==> src/rtl/cpu_control_unit.sv <==
// Multi-cycle control sequencer for the 8-bit ALU datapath: fetch/decode/execute,
// data-memory handshake, program counter and architectural flags.
module cpu_control_unit #(
  parameter int              PC_W     = 8,
  parameter logic [PC_W-1:0] RESET_PC = '0
) (
  input  logic            clk,
  input  logic            rst,
  output logic            imem_req,
  output logic [PC_W-1:0] imem_addr,
  input  logic            imem_ack,
  input  logic [15:0]     imem_data,
  output logic [4:0]      alu_opcode,
  input  logic [2:0]      alu_flags,
  output logic            op2_sel,
  output logic [2:0]      rf_raddr1,
  output logic [2:0]      rf_raddr2,
  output logic            rf_we,
  output logic [2:0]      rf_waddr,
  output logic            dmem_req,
  output logic            dmem_we,
  output logic [7:0]      dmem_addr,
  input  logic            dmem_ack,
  output logic [2:0]      flags,
  output logic            halted
);

  localparam logic [4:0] OP_NOP   = 5'd0;
  localparam logic [4:0] OP_ADD   = 5'd1;
  localparam logic [4:0] OP_SUB   = 5'd2;
  localparam logic [4:0] OP_LOADC = 5'd3;
  localparam logic [4:0] OP_LOAD  = 5'd4;
  localparam logic [4:0] OP_STORE = 5'd5;
  localparam logic [4:0] OP_CMP   = 5'd6;
  localparam logic [4:0] OP_JMP   = 5'd7;
  localparam logic [4:0] OP_JZ    = 5'd8;
  localparam logic [4:0] OP_JC    = 5'd9;
  localparam logic [4:0] OP_HALT  = 5'd10;

  typedef enum logic [2:0] {
    S_FETCH, S_DECODE, S_EXECUTE, S_MEM, S_WB, S_HALTED
  } state_t;

  state_t          state, state_nxt;
  logic [PC_W-1:0] pc, pc_nxt, pc_inc, target;
  logic [15:0]     ir, ir_nxt;
  logic [2:0]      flags_q, flags_nxt;
  logic [4:0]      op;

  // Codes beyond the ISA table run as NOP and present NOP to the ALU.
  function automatic logic op_known(input logic [4:0] o);
    return o <= OP_HALT;
  endfunction

  assign op        = ir[15:11];
  assign pc_inc    = pc + PC_W'(1);
  assign target    = PC_W'(ir[7:0]);
  assign imem_addr = pc;
  assign rf_raddr1 = ir[10:8];
  assign rf_raddr2 = ir[7:5];
  assign rf_waddr  = ir[10:8];
  assign dmem_addr = ir[7:0];
  assign flags     = flags_q;

  always_ff @(posedge clk) begin
    if (rst) begin
      state   <= S_FETCH;
      pc      <= RESET_PC;
      ir      <= '0;
      flags_q <= '0;
    end else begin
      state   <= state_nxt;
      pc      <= pc_nxt;
      ir      <= ir_nxt;
      flags_q <= flags_nxt;
    end
  end

  always_comb begin
    state_nxt  = state;
    pc_nxt     = pc;
    ir_nxt     = ir;
    flags_nxt  = flags_q;
    imem_req   = 1'b0;
    alu_opcode = OP_NOP;
    op2_sel    = 1'b0;
    rf_we      = 1'b0;
    dmem_req   = 1'b0;
    dmem_we    = 1'b0;
    halted     = 1'b0;
    case (state)
      S_FETCH: begin
        imem_req = 1'b1;
        if (imem_ack) begin
          ir_nxt    = imem_data;
          state_nxt = S_DECODE;
        end
      end
      S_DECODE: state_nxt = S_EXECUTE;
      S_EXECUTE: begin
        state_nxt = S_FETCH;
        pc_nxt    = pc_inc;
        if (op_known(op)) alu_opcode = op;
        case (op)
          OP_ADD, OP_SUB: rf_we = 1'b1;
          OP_LOADC: begin
            op2_sel = 1'b1;
            rf_we   = 1'b1;
          end
          OP_CMP: flags_nxt = alu_flags;
          OP_LOAD, OP_STORE: begin
            pc_nxt    = pc;
            state_nxt = S_MEM;
          end
          OP_JMP: pc_nxt = target;
          OP_JZ:  if (flags_q[0]) pc_nxt = target;
          OP_JC:  if (flags_q[1]) pc_nxt = target;
          OP_HALT: begin
            pc_nxt    = pc;
            state_nxt = S_HALTED;
          end
          default: ;
        endcase
      end
      // PC advances past a store only once memory has acknowledged it.
      S_MEM: begin
        dmem_req = 1'b1;
        dmem_we  = (op == OP_STORE);
        if (dmem_ack) begin
          if (op == OP_STORE) begin
            pc_nxt    = pc_inc;
            state_nxt = S_FETCH;
          end else begin
            state_nxt = S_WB;
          end
        end
      end
      S_WB: begin
        alu_opcode = OP_LOAD;
        op2_sel    = 1'b1;
        rf_we      = 1'b1;
        pc_nxt     = pc_inc;
        state_nxt  = S_FETCH;
      end
      S_HALTED: halted = 1'b1;
      default:  state_nxt = S_FETCH;
    endcase
  end

endmodule

==> config.mk <==
export PLATFORM = asap7
export DESIGN_NAME = cpu_control_unit
export DESIGN_NICKNAME = d
export VERILOG_FILES = /design/src/rtl/cpu_control_unit.sv
export SDC_FILE = /design/constraint.sdc
export NUM_CORES = 1
export LEC_CHECK = 0
export BUFFER_PORTS_ARGS = -buffer_cell BUFx2_ASAP7_75t_R
export CAP_MARGIN = 15
export CORE_ASPECT_RATIO = 1.25
export CORE_MARGIN = 1.5
export CORE_UTILIZATION = 50
export CORNER = BC
export DETAILED_ROUTE_END_ITERATION = 8
export PLACE_DENSITY = 0.8
export SLEW_MARGIN = 20
export SYNTH_ARGS = -nofsm -noshare
export SYNTH_HDL_FRONTEND = slang
export SYNTH_SLANG_ARGS = --single-unit
export TNS_END_PERCENT = 1
==> constraint.sdc <==
# times in ps, capacitances in fF
create_clock -name clk -period 300 [get_ports clk]
set_input_delay 75 -clock clk [delete_from_list [all_inputs] [get_ports clk]]
set_output_delay 75 -clock clk [all_outputs]
set_load 1 [all_outputs]
; After elaboration in Yosys (flattened, before gate mapping)
; Cells that the tools add are included.
[word_totals]
reg_bits = 30
latchBits = 0
mem_bits_rw = 0
mem_bits_ro = 0
in_bits = 23
out_inout_bits = 39
n_memories = 0
[classes]
addsub = 1
mul = 0
n_div = 0
n_lt_le_gt_ge = 1
eq_ne = 19
shift = 0
muxes = 21
bitwise = 1
reduce_logical = 9
[op_table]
columns = operator, count
row1 = $mux 8, 4
row2 = $pmux 8 s4, 1
row3 = $pmux 8 s3, 1
row4 = $eq 5x3->1 const B, 4
row5 = $eq 5x4->1 const B, 3
row6 = $pmux 3 s5, 1
row7 = $eq 5x2->1 const B, 2
row8 = $pmux 5 s2, 1
row9 = $mux 3, 3
row10 = $add 8x1->8 const B, 1
row11 = $ne 2x2->1 const B, 4
row12 = $eq 3x2->1 const B, 2
row13 = $eq 3x3->1 const B, 2
row14 = $mux 1, 6
row15 = $pmux 3 s2, 1
row16 = $reduce_or 3->1, 2
row17 = $eq 5x1->1 const B, 1
row18 = $le 5x4->1 const B, 1
row19 = $mux 5, 1
row20 = $pmux 1 s2, 2
row21 = $reduce_and 2->1, 2
row22 = $reduce_and 4->1, 1
row23 = $eq 3x1->1 const B, 1
row24 = $logic_not 3->1, 1
row25 = other kinds (4), 4

; Longest topological paths before layout
[logic_depth]
word_depth = 4
ltp_mapped = 8

; Least setup slack after synthesis
; No wires, ideal clock.
[synth_path]
path_kind = register to register
startpoint = reg state[1]
endpoint = reg pc[0], in the netlist imem_addr[0]
arrival_time_ps = 193.7
setup_slack_ps = 91.1
path_stages_with_launch = 9
path_buffers = 2
period_less_slack_ps = 208.9
cell_sequence = DFFHQNx1 INVx2 AND3x1 BUFx6f NOR2x1 NAND3x1 BUFx4f AO21x1 OA211x2
[synth_via]
elab_chain_len = 3
elab_cells_between_ends = 9
cone_classes = 6 x eq/ne / 1 x mux / 2 x reduce/logical
[synth_lines]
columns = element, line
row1 = from (decl), 44  ; state_t state, state_nxt;
row2 = from (signal assigned), 72  ; state <= state_nxt;
row3 = $eq 3x2->1 or $eq 3x3->1 (tied branches), 91  ; case (state)
row4 = $ne 2x2->1 (no line) or $reduce_bool 3->1 (tied branches), -
row5 = $reduce_and 4->1 (no line), -
row6 = to (signal assigned), 73  ; pc <= pc_nxt;
row7 = to (decl), 45  ; logic [PC_W-1:0] pc, pc_nxt, pc_inc, target;
; Several ways; a longest one is shown, not always the timed one.
; A chain may end at the register's enable or synchronous reset.

; Worst setup path after layout
[layout_path]
startpoint = reg state[1]
endpoint = out op2_sel
[layout_via]
elab_chain_len = 2
elab_cells_between_ends = 3
cone_classes = 2 x eq/ne / 1 x mux
[layout_lines]
columns = element, line
row1 = $eq 3x3->1 or $eq 3x2->1 (tied branches), 91
row2 = $pmux 1 s2 *, 91
row3 = to (decl), 15  ; output logic op2_sel,
; Every way passes the cells marked *; elsewhere a longest branch is shown, timed or not.

==> results.md <==
- # Post-CTS Setup Buffers: 0
- Routed Antenna Nets: 0
- WL M2: approximately 190 um
- RSZ-0062 raised after global routing: no
- Core Util, Final: 0.606
- CP bufs+invs: 2
- Share of layout cells above drive strength 1: 0.452
- Post-DP HPWL: about 440 um
- Post-Syn Instances: between 200 and 250
- Final setup violation count: 0
- Synth Cell Area: approximately 26 um2
- Die height: 11.1 um
- Drt pass-1 iters: 2
- Slowest CP cell: DFFHQNx1
- First DRT Iteration DRCs: 57
- Std cell rows: 29
- Core area: 50.3 um2
- I/O Pins: 62
- Nets: approximately 290
- Die span in x: 9.47 um
- Prevailing post-synth register cell: DFFHQNx1
- Layout Cells excl Fill: approximately 320
- Max Buffers Root-to-Sink: 2
- Hold depth: 2
- Critical setup path kind: flop to primary output
- Gr usage total: 0.0671
- Kind of cell adding the most delay to the critical path: simple AND/OR/NAND/NOR gates
- GP Congestion: around 0.51
- Max-slew headroom: 0.635
- Crit path launch type: flop
- CTS Sinks: 30
- TritonCTS clock tree: done
- Hold Crit Class: flop to flop
- Pin count of the biggest net entering global routing: 31
- Crit path required time: 225 ps
- Starting Density: 0.520
- Worst R2R Setup Slack: a little under 60 ps
- FMAX: ~3700 MHz
- Clock slew at reported path FFs: 24 ps
- Max stage delay on crit path: between 50 and 60 ps
- Worst Skew: 3.41 ps
- ANT cells: 0
- Worst path cell trace: INVx2 -> AND4x1 -> AND3x1 -> AO21x1 -> BUFx2
- Yosys warning count: 1
- Top layer reached by signal wires: M5
- Clock Latency Late Sink: 38 ps
- # hold bufs at CTS: 0
- CP arrival: 196 ps
- Top cells by count, synth: INVx1 (34), DFFHQNx1 (30), AO21x1 (27), BUFx2 (27), OA211x2 (24)
- Pwr Total: roughly 440 uW
- PwrDens: 14,500 nW/um2
- M4 wire length: roughly 73 um
- Critical path depth in cells: 5
- Final Cycle Share: 0.904
- Via density: between 6 and 7
- Routed vias: around 2,100
- Grt total ovfl: 0
- Slew at the pin closest to its max-slew limit: roughly 120 ps
- Wire per inst: approximately 1.8 um
- Placed cell count: approximately 310
- P&R area growth vs syn: 16.6%
- Worst Path Max Fanout: 6
- CTS Buf Count: 5
- Fraction of synthesized cell area taken by the top area cell type: 0.334
- Syn nets: between 200 and 300
- Total Wirelength: approximately 570 um
- Synth top area cells: DFFHQNx1 (33%), OA211x2 (11%), AO21x1 (9.0%), BUFx2 (7.5%), INVx1 (5.7%)
- Final Hold Vio Count: 0
- Critical Path End Type: primary output
- Post-layout min period: ~270 ps
- Area leader, netlist: DFFHQNx1
- Seq cells post-synth: 30
- Hold WS: about 53 ps
- Die area: 105 um2
- Syn avg cell area: 0.115 um2
- Leakage: 18.6 nW
- Root Driver: BUFx2
- First-pass GRT wire length: 905 um
- Vias in the first global route: ~1,900
- Seq/Total Area, Yosys: 0.334
- H-tree depth: 2
- Post-synthesis async set-or-reset flop share: 0
- DRC viols: 0
- Setup TNS: 0 ps
- M3 Routed Length: 269 um
- Post_cts resized: 0
- Final slew viol count: 0
- Post-synth cell types: 31
- Outcome: finished clean
- PortBufs: 60
- Max IR drop VDD: roughly 3.6 mV
- Most frequent cell after synthesis: INVx1
- R2R cell count: 6
- Max-Cap Viols: 0
## kinds of logic (layout without fill, tap and decap cells)
group,count (synthesis),count (layout),share of synthesized area
flops,30,30,0.334
other cells,1,1,0.00167
buf+inv,69,105,0.167
xor+xnor,2,2,0.0123
compound gates,70,70,0.290
simple gates,55,55,0.195
## path summary, 6_finish.rpt
kind | from | end
setup / recovery | state[1]$_SDFFE_PP0P_ | op2_sel
hold / removal | imem_addr[3]$_SDFFE_PP0P_ | imem_addr[3]$_SDFFE_PP0P_
setup reg to reg | state[2]$_SDFFE_PP0P_ | imem_addr[4]$_SDFFE_PP0P_
hold reg to reg | imem_addr[3]$_SDFFE_PP0P_ | imem_addr[3]$_SDFFE_PP0P_
## registers in the layout (all words and copies together) (netlist names)
register and flops:
ir 16, imem_addr 8, flags 3, state 3
## through the flow
stage / cell area, um2 / setup slack (ps)
after detailed placement: 29.6 / 62.7
after CTS: 30.5 / 30.3
after global placement: 29.6 / 65.7
after floorplan: 26.2 / 91.1
final: 30.5 / 28.7
after global routing: 30.5 / 24.0
## layout by cell type (no fill, tap or decap)
cell type	instances
OA21x2	3
AO211x2	1
TIELOx1	1
AOI21x1	1
OR3x1	2
INVx3	1
INVx2	2
OR3x2	1
AO221x1	1
AND5x1	3
OAI21x1	1
NOR2x1	12
AO32x1	8
AO21x1	27
NAND2x1	9
AND4x1	2
AO33x2	4
OR2x2	4
XOR2x2	1
BUFx24	1
INVx4	1
BUFx2	66
OA211x2	24
AND2x2	9
DFFHQNx1	30
XNOR2x2	1
INVx1	34
NAND3x1	1
AND3x1	9
OR5x1	2
OR4x1	1
## layer usage
metal	track usage	vias to the layer above
M1	-	838
M2	0.131	1074
M3	0.128	135
M4	0.0361	39
M5	0.0338	0
M6	0	0
M7	0	-
## tightest hold or removal path: stages (launching register included)
cell and delay (ps):
DFFHQNx1 42, INVx1 8, AO32x1 16
## area by class of cell
type,count,area (um2)
Sequential cell,30,8.75
Timing Repair Buffer,60,4.37
Tie cell,1,0.0437
Tap cell,58,1.69
Multi-Input combinational cell,127,13.0
Clock buffer,7,0.875
Fill cell,293,19.8
Inverter,37,1.69
Clock inverter,1,0.0729
## power breakdown
part / leakage [nW] / switching, mW / total [mW] / internal, mW
clock: 0.766 / 0.0578 / 0.130 / 0.0726
sequential: 4.87 / 0.0167 / 0.189 / 0.172
combinational: 12.9 / 0.0582 / 0.123 / 0.0648
(Power assumes the default switching activity.)
